[src/rtl/ccu_snoop_broadcast.sv]
// ccu_snoop_broadcast
// Snoop fan-out/fan-in stage behind ccu_ctrl_wr_snoop. A single snoop request
// is broadcast on the AC channel of every targeted cached master. The stage
// collects each CR response and returns one merged CRRESP together with a
// per-master DataTransfer mask, so the controller knows whose CD data to drain.
// Only one transaction is in flight at a time.
//
// Ports
//   clk_i, rst_i        clock, synchronous active-high reset
//   req_*               incoming snoop request (valid/ready, addr, snoop, prot, target)
//   ac_valid_o/ready_i  per-master AC handshake
//   ac_addr/snoop/prot  shared registered AC payload
//   cr_valid_i/ready_o  per-master CR handshake, cr_resp_i holds master i at [5*i+:5]
//   rsp_valid_o/ready_i merged response handshake
//   rsp_o               OR of collected CRRESP values
//   rsp_data_mask_o     bit i set when master i answered with DataTransfer=1
module ccu_snoop_broadcast #(
   parameter int NumMst    = 4,
   parameter int AddrWidth = 32
) (
   input  logic                   clk_i,
   input  logic                   rst_i,
   input  logic                   req_valid_i,
   output logic                   req_ready_o,
   input  logic [AddrWidth-1:0]   req_addr_i,
   input  logic [3:0]             req_snoop_i,
   input  logic [2:0]             req_prot_i,
   input  logic [NumMst-1:0]      req_target_i,
   output logic [NumMst-1:0]      ac_valid_o,
   input  logic [NumMst-1:0]      ac_ready_i,
   output logic [AddrWidth-1:0]   ac_addr_o,
   output logic [3:0]             ac_snoop_o,
   output logic [2:0]             ac_prot_o,
   input  logic [NumMst-1:0]      cr_valid_i,
   output logic [NumMst-1:0]      cr_ready_o,
   input  logic [5*NumMst-1:0]    cr_resp_i,
   output logic                   rsp_valid_o,
   input  logic                   rsp_ready_i,
   output logic [4:0]             rsp_o,
   output logic [NumMst-1:0]      rsp_data_mask_o
);

   typedef enum logic [1:0] {
      IDLE = 2'd0,
      BUSY = 2'd1,
      RESP = 2'd2
   } state_t;

   state_t                 state_q, state_d;
   logic [NumMst-1:0]      ac_pend_q, ac_pend_d;
   logic [NumMst-1:0]      cr_pend_q, cr_pend_d;
   logic [NumMst-1:0]      mask_q, mask_d;
   logic [4:0]             rsp_q, rsp_d;
   logic [AddrWidth-1:0]   addr_q, addr_d;
   logic [3:0]             snoop_q, snoop_d;
   logic [2:0]             prot_q, prot_d;
   logic [NumMst-1:0]      ac_hs;
   logic [NumMst-1:0]      cr_hs;

   // Next-state and handshake logic. All handshake outputs come from registered
   // state only, so there is no combinational path from any input to
   // req_ready_o, ac_valid_o or rsp_valid_o.
   always_comb begin
      state_d     = state_q;
      ac_pend_d   = ac_pend_q;
      cr_pend_d   = cr_pend_q;
      mask_d      = mask_q;
      rsp_d       = rsp_q;
      addr_d      = addr_q;
      snoop_d     = snoop_q;
      prot_d      = prot_q;
      ac_hs       = '0;
      cr_hs       = '0;
      req_ready_o = 1'b0;
      ac_valid_o  = '0;
      cr_ready_o  = '0;
      rsp_valid_o = 1'b0;

      case (state_q)
         IDLE: begin
            req_ready_o = 1'b1;
            if (req_valid_i) begin
               addr_d    = req_addr_i;
               snoop_d   = req_snoop_i;
               prot_d    = req_prot_i;
               ac_pend_d = req_target_i;
               cr_pend_d = '0;
               rsp_d     = '0;
               mask_d    = '0;
               // An empty target set has nothing to collect, answer at once.
               state_d   = (req_target_i != '0) ? BUSY : RESP;
            end
         end

         BUSY: begin
            ac_valid_o = ac_pend_q;
            cr_ready_o = cr_pend_q;
            ac_hs      = ac_pend_q & ac_ready_i;
            cr_hs      = cr_pend_q & cr_valid_i;
            // A master moves from "AC owed" to "CR owed" on its AC handshake,
            // so a CR can never be accepted before the matching AC.
            ac_pend_d  = ac_pend_q & ~ac_hs;
            cr_pend_d  = (cr_pend_q & ~cr_hs) | ac_hs;
            for (int i = 0; i < NumMst; i++) begin
               if (cr_hs[i]) begin
                  rsp_d     = rsp_d | cr_resp_i[5*i +: 5];
                  mask_d[i] = cr_resp_i[5*i];
               end
            end
            if (ac_pend_d == '0 && cr_pend_d == '0) begin
               state_d = RESP;
            end
         end

         RESP: begin
            rsp_valid_o = 1'b1;
            if (rsp_ready_i) begin
               state_d = IDLE;
            end
         end

         default: begin
            state_d = IDLE;
         end
      endcase
   end

   // State and payload registers; reset abandons any transaction in flight.
   always_ff @(posedge clk_i) begin
      if (rst_i) begin
         state_q   <= IDLE;
         ac_pend_q <= '0;
         cr_pend_q <= '0;
         mask_q    <= '0;
         rsp_q     <= '0;
         addr_q    <= '0;
         snoop_q   <= '0;
         prot_q    <= '0;
      end else begin
         state_q   <= state_d;
         ac_pend_q <= ac_pend_d;
         cr_pend_q <= cr_pend_d;
         mask_q    <= mask_d;
         rsp_q     <= rsp_d;
         addr_q    <= addr_d;
         snoop_q   <= snoop_d;
         prot_q    <= prot_d;
      end
   end

   assign ac_addr_o       = addr_q;
   assign ac_snoop_o      = snoop_q;
   assign ac_prot_o       = prot_q;
   assign rsp_o           = rsp_q;
   assign rsp_data_mask_o = mask_q;

endmodule
[config.mk]
export PLATFORM = ihp-sg13g2
export DESIGN_NAME = ccu_snoop_broadcast
export DESIGN_NICKNAME = d
export VERILOG_FILES = /design/src/rtl/ccu_snoop_broadcast.sv
export SDC_FILE = /design/constraint.sdc
export NUM_CORES = 1
export LEC_CHECK = 0
export BUFFER_PORTS_ARGS = -buffer_cell sg13g2_buf_2
export CAP_MARGIN = 20
export CELL_PAD_IN_SITES_DETAIL_PLACEMENT = 2
export CELL_PAD_IN_SITES_GLOBAL_PLACEMENT = 2
export CORE_MARGIN = 24
export CORE_UTILIZATION = 33
export DETAILED_ROUTE_END_ITERATION = 16
export PLACE_DENSITY = 0.89
export SLEW_MARGIN = 25
export SYNTH_ARGS = -nofsm -noshare
export SYNTH_HDL_FRONTEND = slang
export SYNTH_SLANG_ARGS = --single-unit
[constraint.sdc]
create_clock -name clk_i -period 1.5 [get_ports clk_i]
set_input_delay 0.3 -clock clk_i [delete_from_list [all_inputs] [get_ports clk_i]]
set_output_delay 0.3 -clock clk_i [all_outputs]
set_load 0.01 [all_outputs]
[ihp-sg13g2_excerpts/config.mk]
# From ihp-sg13g2/config.mk (excerpt)
# The design's config.mk overrides what is set with ?=.
export DONT_USE_CELLS += \
sg13g2_lgcp_1 \
sg13g2_sighold \
sg13g2_slgcp_1 \
sg13g2_dfrbp_2
export IO_PLACER_V ?= Metal2
export IO_PLACER_H ?= Metal3
export MIN_ROUTING_LAYER    ?= Metal2
export MAX_ROUTING_LAYER    ?= Metal5
[ihp-sg13g2_excerpts/tech.lef]
# From ihp-sg13g2/lef/sg13g2_tech.lef (excerpt)
LAYER Metal2
  TYPE ROUTING ;
  DIRECTION VERTICAL ;
  PITCH 0.48 ;
  WIDTH 0.20 ;
END Metal2
LAYER Metal3
  TYPE ROUTING ;
  DIRECTION HORIZONTAL ;
  PITCH 0.42 ;
  WIDTH 0.20 ;
END Metal3
LAYER Metal4
  TYPE ROUTING ;
  DIRECTION VERTICAL ;
  PITCH 0.48 ;
  WIDTH 0.20 ;
END Metal4
LAYER Metal5
  TYPE ROUTING ;
  DIRECTION HORIZONTAL ;
  PITCH 0.42 ;
  WIDTH 0.20 ;
END Metal5
# From ihp-sg13g2/lef/sg13g2_stdcell.lef (excerpt)
SITE CoreSite
  CLASS CORE ;
  SIZE 0.48 BY 3.78 ;
END CoreSite
[ihp-sg13g2_excerpts/setRC.tcl]
# From ihp-sg13g2/setRC.tcl (excerpt)
# Resistance in kohm and capacitance in pF, per um of wire. Final timing uses extracted values instead.
set_layer_rc -layer Metal2 -resistance 2.53519E-03 -capacitance 1.69121E-04
set_layer_rc -layer Metal3 -resistance 1.54329E-03 -capacitance 1.82832E-04
set_layer_rc -layer Metal4 -resistance 6.31424E-04 -capacitance 1.66454E-04
set_layer_rc -layer Metal5 -resistance 6.84051E-04 -capacitance 8.57431E-05
set_wire_rc -signal -resistance 2.07259E-03 -capacitance 1.73072E-04
set_wire_rc -clock -resistance 2.48603E-03 -capacitance 1.44812E-04
[ihp-sg13g2_excerpts/cells.lib]
/* Parts of the Liberty data used for synthesis and timing (excerpt, values as in the source).
   Cells: for some kinds of gate, the type with the most instances after synthesis. It also covers
   part of the worst setup path after layout. Delay tables are given for some arcs of that path, cut
   to the rows and columns near its slews and loads. The other tables are samples, cut to their
   first index points. Everything else is left out. */
/* ihp-sg13g2/lib/sg13g2_stdcell_typ_1p20V_25C.lib */
library (sg13g2_stdcell_typ_1p20V_25C) {
  delay_model : table_lookup;
  capacitive_load_unit (1,pf);
  leakage_power_unit : "1pW";
  time_unit : "1ns";
  voltage_unit : "1V";
  input_threshold_pct_fall : 50;
  input_threshold_pct_rise : 50;
  nom_temperature : 25;
  nom_voltage : 1.2;
  output_threshold_pct_fall : 50;
  output_threshold_pct_rise : 50;
  slew_lower_threshold_pct_fall : 20;
  slew_lower_threshold_pct_rise : 20;
  slew_upper_threshold_pct_fall : 80;
  slew_upper_threshold_pct_rise : 80;
  operating_conditions (sg13g2_stdcell_typ_1p20V_25C) {
    process : 1;
    temperature : 25;
    voltage : 1.2;
  }
  lu_table_template (TIMING_DELAY_7x7ds1) {
    variable_1 : input_net_transition;
    variable_2 : total_output_net_capacitance;
  }
  power_lut_template (passive_POWER_7x1ds1) {
    variable_1 : input_transition_time;
  }
  cell (sg13g2_a21oi_1) {
    area : 9.072;
    cell_leakage_power : 114.477;
    pin (Y) {
      direction : "output";
      function : "!((A1*A2)+B1)";
      max_capacitance : 0.3;
    }
    pin (A1) {
      direction : "input";
      capacitance : 0.00301392;
    }
    pin (A2) {
      direction : "input";
      capacitance : 0.00304949;
    }
    pin (B1) {
      direction : "input";
      capacitance : 0.00287829;
    }
  }
  cell (sg13g2_and2_1) {
    area : 9.072;
    cell_leakage_power : 137.61;
    pin (X) {
      direction : "output";
      function : "(A*B)";
      max_capacitance : 0.3;
      timing () {
        related_pin : "A";
        timing_sense : positive_unate;
        timing_type : combinational;
        cell_rise (TIMING_DELAY_7x7ds1) {
          index_1 ("0.0966, 0.174, 0.3294, 0.6408");
          index_2 ("0.001, 0.0234");
          values ( \
            "0.0984872, 0.168245", \
            "0.119611, 0.190195", \
            "0.149466, 0.222967", \
            "0.189275, 0.270038" \
          );
        }
      }
    }
    pin (A) {
      direction : "input";
      capacitance : 0.00254256;
    }
    pin (B) {
      direction : "input";
      capacitance : 0.00253612;
    }
  }
  cell (sg13g2_buf_2) {
    area : 9.072;
    pin (X) {
      direction : "output";
      function : "A";
      max_capacitance : 0.6;
      timing () {
        related_pin : "A";
        timing_sense : positive_unate;
        timing_type : combinational;
        cell_rise (TIMING_DELAY_7x7ds1) {
          index_1 ("0.0186, 0.0966, 0.174");
          index_2 ("0.001, 0.0468");
          values ( \
            "0.0560683, 0.126202", \
            "0.0935084, 0.164723", \
            "0.117733, 0.190429" \
          );
        }
      }
    }
    pin (A) {
      direction : "input";
      capacitance : 0.00261926;
    }
  }
  cell (sg13g2_buf_4) {
    area : 14.5152;
    pin (X) {
      direction : "output";
      function : "A";
      max_capacitance : 1.2;
      timing () {
        related_pin : "A";
        timing_sense : positive_unate;
        timing_type : combinational;
        cell_rise (TIMING_DELAY_7x7ds1) {
          index_1 ("0.0186, 0.0966, 0.174");
          index_2 ("0.001, 0.0936, 0.156");
          values ( \
            "0.0708627, 0.146472, 0.190494", \
            "0.112562, 0.189354, 0.233147", \
            "0.142069, 0.221334, 0.264958" \
          );
        }
      }
    }
    pin (A) {
      direction : "input";
      capacitance : 0.00370215;
    }
  }
  cell (sg13g2_dfrbpq_1) {
    area : 48.9888;
    cell_leakage_power : 510.516;
    pin (Q) {
      direction : "output";
      function : "IQ";
      max_capacitance : 0.3;
    }
    pin (CLK) {
      direction : "input";
      capacitance : 0.00276968;
      internal_power () {
        rise_power (passive_POWER_7x1ds1) {
          index_1 ("0.0186, 0.0966");
          values ( \
            "0.0110468, 0.0106605" \
          );
        }
      }
    }
    pin (D) {
      direction : "input";
      capacitance : 0.00141962;
    }
    pin (RESET_B) {
      direction : "input";
      capacitance : 0.00508666;
    }
    ff (IQ,IQN) {
      clear : "RESET_B'";
      clocked_on : "CLK";
      next_state : "D";
    }
  }
  cell (sg13g2_dfrbpq_2) {
    area : 50.8032;
    pin (Q) {
      direction : "output";
      function : "IQ";
      max_capacitance : 0.6;
      timing () {
        related_pin : "CLK";
        timing_sense : non_unate;
        timing_type : rising_edge;
        cell_rise (TIMING_DELAY_7x7ds1) {
          index_1 ("0.0186, 0.0966");
          index_2 ("0.001, 0.0468");
          values ( \
            "0.167479, 0.239245", \
            "0.205028, 0.276785" \
          );
        }
      }
    }
    pin (CLK) {
      direction : "input";
      capacitance : 0.00277906;
    }
    pin (D) {
      direction : "input";
      capacitance : 0.00142328;
    }
    pin (RESET_B) {
      direction : "input";
      capacitance : 0.00513072;
    }
    ff (IQ,IQN) {
      clear : "RESET_B'";
      clocked_on : "CLK";
      next_state : "D";
    }
  }
  cell (sg13g2_nand2_1) {
    area : 7.2576;
    cell_leakage_power : 81.2456;
    pin (Y) {
      direction : "output";
      function : "!(A*B)";
      max_capacitance : 0.3;
    }
    pin (A) {
      direction : "input";
      capacitance : 0.00288593;
    }
    pin (B) {
      direction : "input";
      capacitance : 0.00297812;
    }
  }
  cell (sg13g2_nor2b_2) {
    area : 12.7008;
    pin (Y) {
      direction : "output";
      function : "!(A+!B_N)";
      max_capacitance : 0.6;
      timing () {
        related_pin : "B_N";
        timing_sense : positive_unate;
        timing_type : combinational;
        cell_rise (TIMING_DELAY_7x7ds1) {
          index_1 ("0.0186, 0.0966");
          index_2 ("0.001, 0.0468, 0.078");
          values ( \
            "0.0785573, 0.213982, 0.30378", \
            "0.116584, 0.252127, 0.34221" \
          );
        }
      }
    }
    pin (A) {
      direction : "input";
      capacitance : 0.00567165;
    }
    pin (B_N) {
      direction : "input";
      capacitance : 0.00268047;
    }
  }
  cell (sg13g2_o21ai_1) {
    area : 9.072;
    cell_leakage_power : 126.64;
    pin (Y) {
      direction : "output";
      function : "!((A1+A2)*B1)";
      max_capacitance : 0.3;
    }
    pin (A1) {
      direction : "input";
      capacitance : 0.00337155;
    }
    pin (A2) {
      direction : "input";
      capacitance : 0.0033406;
    }
    pin (B1) {
      direction : "input";
      capacitance : 0.00320963;
    }
  }
}
; ---- Word-level counts from Yosys, hierarchy flattened
; Cells that the tools add are included.
[totals]
rom_bits = 0
reg_bits = 58
memories = 0
wordCells = 71
output_inout_bits = 58
latch_bits = 0
ram_bits = 0
[op_classes]
shifts = 0
order_cmp = 0
reduce_logical = 13
div = 0
multipliers = 0
bitwise = 11
add_sub_neg = 0
n_mux = 27
eq_ne = 9
[op_table]
columns = operator, count
row1 = 5-bit two-way mux, 8
row2 = 4-bit one-hot mux with 2 select lines, 3
row3 = 5-bit bitwise OR, 4
row4 = 4-bit bitwise AND, 4
row5 = 4-bit two-way mux, 4
row6 = 3-bit AND reduction, 5
row7 = "2-bit inequality test, second input constant", 7
row8 = 5-bit one-hot mux with 2 select lines, 1
row9 = 4-bit logical NOT, 2
row10 = 2-bit two-way mux, 4
row11 = 4-bit inverter, 2
row12 = 1-bit two-way mux, 6
row13 = 2-bit one-hot mux with 3 select lines, 1
row14 = 4-bit bitwise OR, 1
row15 = 2-bit AND reduction, 2
row16 = 4-bit nonzero test, 1
row17 = "2-bit by 1-bit equality test with 1-bit output, second input constant", 1
row18 = "2-bit equality test, second input constant", 1
row19 = 2-bit logical NOT, 1
row20 = 2-bit nonzero test, 1
row21 = 1-bit logical AND, 1

; ---- Longest topological paths before layout
[depth]
depth_word = 12
ltp_mapped = 7

; ---- Least setup slack after synthesis
; Ideal clock, no wire load.
[synth_timing]
path_type = register -> output
startpoint = register state_q[0]
endpoint = output port cr_ready_o[0]
t_arrival_ns = 0.618
stages_incl_launch_ff = 4
setup_slack_ns = 0.582
n_path_buf = 1
cell_sequence = dfrbpq_1 -> nor2b_2 -> buf_2 -> and2_1
[synth_between]
elab_chain_len = 2
[synth_lines]
columns = item, line
row1 = from (decl), 49  ; state_t state_q, state_d;
row2 = from (signal assigned), 140  ; state_q <= state_d;
row3 = 2-bit by 1-bit equality test with 1-bit output, 79  ; case (state_q)
row4 = 4-bit two-way mux, 79
row5 = to (decl), 35  ; output logic [NumMst-1:0] cr_ready_o,
; No other way between the ends.

; ---- Worst setup path in the final report
[layout_timing]
startpoint = register state_q[0]
endpoint = output port ac_valid_o[0]
[layout_between]
elab_chain_len = 2
[layout_lines]
columns = item, line
row1 = 2-bit by 1-bit equality test with 1-bit output, 79
row2 = 4-bit two-way mux, 79
row3 = to (decl), 29  ; output logic [NumMst-1:0] ac_valid_o,
; No other way between the ends.

; ---- The excerpt's cells in the synthesized netlist
[synth_cell_usage]
columns = lib_cell, count, area_um2
row1 = nand2_1, 82, 595.1
row2 = dfrbpq_1, 58, 2841.4
row3 = a21oi_1, 45, 408.2
row4 = and2_1, 11, 99.8
row5 = o21ai_1, 10, 90.7
row6 = buf_2, 6, 54.4
row7 = buf_4, 5, 72.6
row8 = nor2b_2, 1, 12.7
row9 = types not in the excerpt (20), 100, 1166.7
row10 = total, 318, 5341.6

; ---- Slew, load and delay along the final worst setup path
; Extracted parasitics: loads include the wires, and delays are computed at the effective capacitance, not at the whole load.
[layout_launch]
path_type = register -> output
launch_clk_at_ns = 0.3273
[layout_path_arcs]
columns = lib_cell, pins, edges, wire_delay_in_ns, input_slew_ns, fanout, load_cap_pF, cell_delay_ns
row1 = dfrbpq_2, CLK to Q, rise to rise, 0.0000, 0.0314, 5, 0.0214, 0.2055
row2 = buf_4, A to X, rise to rise, 0.0002, 0.0554, 6, 0.0292, 0.1136
row3 = nor2b_2, B_N to Y, rise to rise, 0.0002, 0.0455, 7, 0.0389, 0.2031
row4 = and2_1, A to X, rise to rise, 0.0002, 0.1848, 2, 0.0079, 0.1434
row5 = buf_2, A to X, rise to rise, 0.0001, 0.0485, 1, 0.0182, 0.0967
[layout_capture]
t_arrival_ns = 1.0909
required_ns = 1.2000
setup_slack_ns = 0.1091

==> run_results.csv <==
group,metric,value,unit
outcome,status,"complete, but fails checks",
outcome,violations,"fanout limit",
clock_network,clk_pin_slew_worst_paths,30,ps
power,p_per_area,686,mW/mm^2
clock_network,cts_tree,"done",
die,floorplan.initialDensity,33.7,%
route,drtIter0Drc,128,
worst_setup_path,cp_slowest_stage_delay,210,ps
timing,worst_pin_slew,259,ps
die,ioPinCount,133,
worst_setup_path,path_cells,"buf_4 -> nor2b_2 -> and2_1 -> buf_2",
global_route,grt_max_degree,17,
hold_path,hold_path.class,"input port to register",
logic_synthesis,synth_area,0.00534,mm^2
timing,finalCritPeriodShare,92.7,%
placement,place_congestion,0.572,
timing,drv_slew,0,
route,drc,0,
worst_setup_path,endpoint_kind,"output port",
worst_setup_path,timing.rr.start,"state_q[0]$_SDFFE_PP0P_",
timing,clock_skew,5.73,ps
logic_synthesis,ys_types,28,
logic_synthesis,synth.avg_cell_area,16.8,um^2
worst_setup_path,crit_family,"simple AND/OR/NAND/NOR gates",
route,wire_per_inst,29.6,um
power,p_leak,0.559,uW
global_route,grt_use_total,7.18,%
timing,setup-tns-final,0,ps
route,ant_nets,0,
die,die_w,175,um
worst_setup_path,worstPathMaxFanout,7,
logic_synthesis,ys_seq_area_share,53.2,%
logic_synthesis,synth.area.top_cells,"dfrbpq_1 53%, nand2_1 11%, a21oi_1 7.6%",
logic_synthesis,synth-seq-cells,58,
worst_setup_path,criticalPathCategory,"register to output port",
clock_network,cts.sinks,58,
timing,max_slew_margin,89.7,%
finish,drive_above_1_share,33.3,%
worst_setup_path,required,1200,ps
route,via_count,2818,
timing,rsz0062_at_grt,"false",
clock_network,h-tree-depth,4,
finish,fillers,1081,
timing,setup_violations,0,
finish,area_growth,36.5,%
timing,hold_viol,0,
global_route,grt.overflow.total,0,
clock_network,insertion_delay,330,ps
timing,fin_crit,1390,ps
global_route,first_global_vias,3227,
logic_synthesis,ys_warn_count,1,
global_route,antenna_found_initial,0,
placement,place.port_buffers,132,
timing,drv_fanout,1,
logic_synthesis,synthCells,318,
power,p_total,5000,uW
placement,dp_hpwl,13200,um
clock_network,cts_buffer_depth,2,
hold_path,hold_start,"req_prot_i[1]",
logic_synthesis,yosysTopAreaCell,"dfrbpq_1",
finish,n_antenna_cell,0,
worst_setup_path,crit_slowest_cell,"dfrbpq_2",
clock_network,numCtsBuffers,17,
worst_setup_path,cp.buffers_inverters,2,
die,die_area,0.0307,mm^2
clock_network,root_buffer,"buf_4",
finish,final_nets,612,
logic_synthesis,synth_top_area_share,53.2,%
route,drt_wl_total,16000,um
die,die_h,175,um
timing,fmax,719,MHz
worst_setup_path,worst_setup_path_start_kind,"register",
global_route,grt_pass1_wl,24200,um
flow_run,maxCapViolCount,0,
power,max-vdd-ir-drop,0.0183,V
die,tap_cells,0,
route,firstDrtPassIters,4,
worst_setup_path,cp.arrival,1090,ps
worst_setup_path,worstSetupStartpoint,"state_q[0]$_SDFFE_PP0P_",
die,core_area,0.0159,mm^2
die,num_rows,33,
route,via_per_inst,5.21,
## worst paths after layout
check                                                        to  slack (ps)  cells past startpoint
worst max-delay path                              ac_valid_o[0]         110                      4
worst min register to register        ac_addr_o[9]$_SDFFE_PP0P_         300                      2
worst min-delay path                  ac_prot_o[1]$_SDFFE_PP0P_         140                      3
worst max register to register  rsp_data_mask_o[1]$_SDFFE_PP0P_         290                      7
## Yosys cell counts (all sizes together)
cell type / instances
a21o: 1
a21oi: 55
a221oi: 13
and2: 11
and3: 5
buf: 24
dfrbpq: 58
inv: 5
nand2: 93
nand2b: 7
nand3: 9
nand4: 2
nor2: 11
nor2b: 5
nor3: 3
nor4: 2
o21ai: 10
or2: 2
or3: 1
tiehi: 1
## state kept, by name, summed over array words and instances (netlist names)
| register | flops |
|---|---|
| state_q | 2 |
| ac_addr_o | 32 |
| ac_snoop_o | 4 |
| rsp_o | 5 |
| rsp_data_mask_o | 4 |
| ac_pend_q | 4 |
| ac_prot_o | 3 |
| cr_pend_q | 4 |
## power by group
group | switching, uW | total, uW | internal (uW)
logic | 724 | 1190 | 471
clock network | 471 | 1290 | 814
registers | 97.0 | 2520 | 2430
## metrics by stage
step	hold WS [ps]	instances	utilization, %	setup WS (ps)	cell area (um^2)
4_1_cts	123	539	45.8	22.7	7270
6_report	137	541	46.0	109	7290
5_1_grt	104	541	46.0	3.27	7290
2_1_floorplan	288	375	-	582	5760
3_3_place_gp	282	515	43.1	336	6830
3_5_place_dp	292	515	43.1	223	6830
## placed cells by master, fill, tap and decap left out, types with 6 or more instances in the layout
cell,synthesis,layout
buf_2,6,137
nand2_1,82,82
tiehi,1,58
dfrbpq_1,58,57
a21oi_1,45,45
buf_1,7,29
buf_8,4,16
a221oi_1,13,13
inv_1,5,11
and2_1,11,11
nand2_2,11,11
nor2_1,10,10
a21oi_2,10,10
o21ai_1,10,10
nand3_1,9,9
nand2b_1,7,6
## what timing repair did
| item | in CTS | in global routing |
|---|---|---|
| pin swaps | 0 | 1 |
| hold buffers | 0 | 0 |
| setup endpoints to repair | 6 | 8 |
| resized for setup | 1 | 2 |
| setup buffers | 1 | 2 |
| gates cloned | 0 | 0 |
## routing by layer
| layer | up-vias | wire length [um] | GRT usage (%) |
|---|---|---|---|
| Metal5 | - | 4 | 0 |
| Metal4 | 2 | 157 | 0.132 |
| Metal3 | 23 | 7190 | 11.5 |
| Metal2 | 1288 | 8670 | 17.8 |
| Metal1 | 1505 | - | - |
## worst min-delay path: cells and delay by family
family                 cells  cell delay [ps]
AOI/OAI and AO/OA          1               40
and+or+nand+nor            1               30
buffers and inverters      1               60
## area by class of cell
cell class	instances	area, um^2	area share (%)
timing repair buffer	167	1470	20.1
clock inverter	6	32.7	0.448
inverter	5	27.2	0.373
multi-input combinational	230	2110	28.9
clock buffer	17	392	5.37
sequential	58	2840	39.0
tie	58	421	5.77
## logic make-up (layout without fill, tap and decap cells)
kind of cell           after synthesis  in the layout  share of synthesized area (%)
other                                1             58                          0.136
buffers and inverters               29            195                           7.30
and+or+nand+nor                    151            151                           23.5
AOI/OAI and AO/OA                   79             79                           15.8
DFF                                 58             58                           53.2
(Power assumes the default switching activity.)
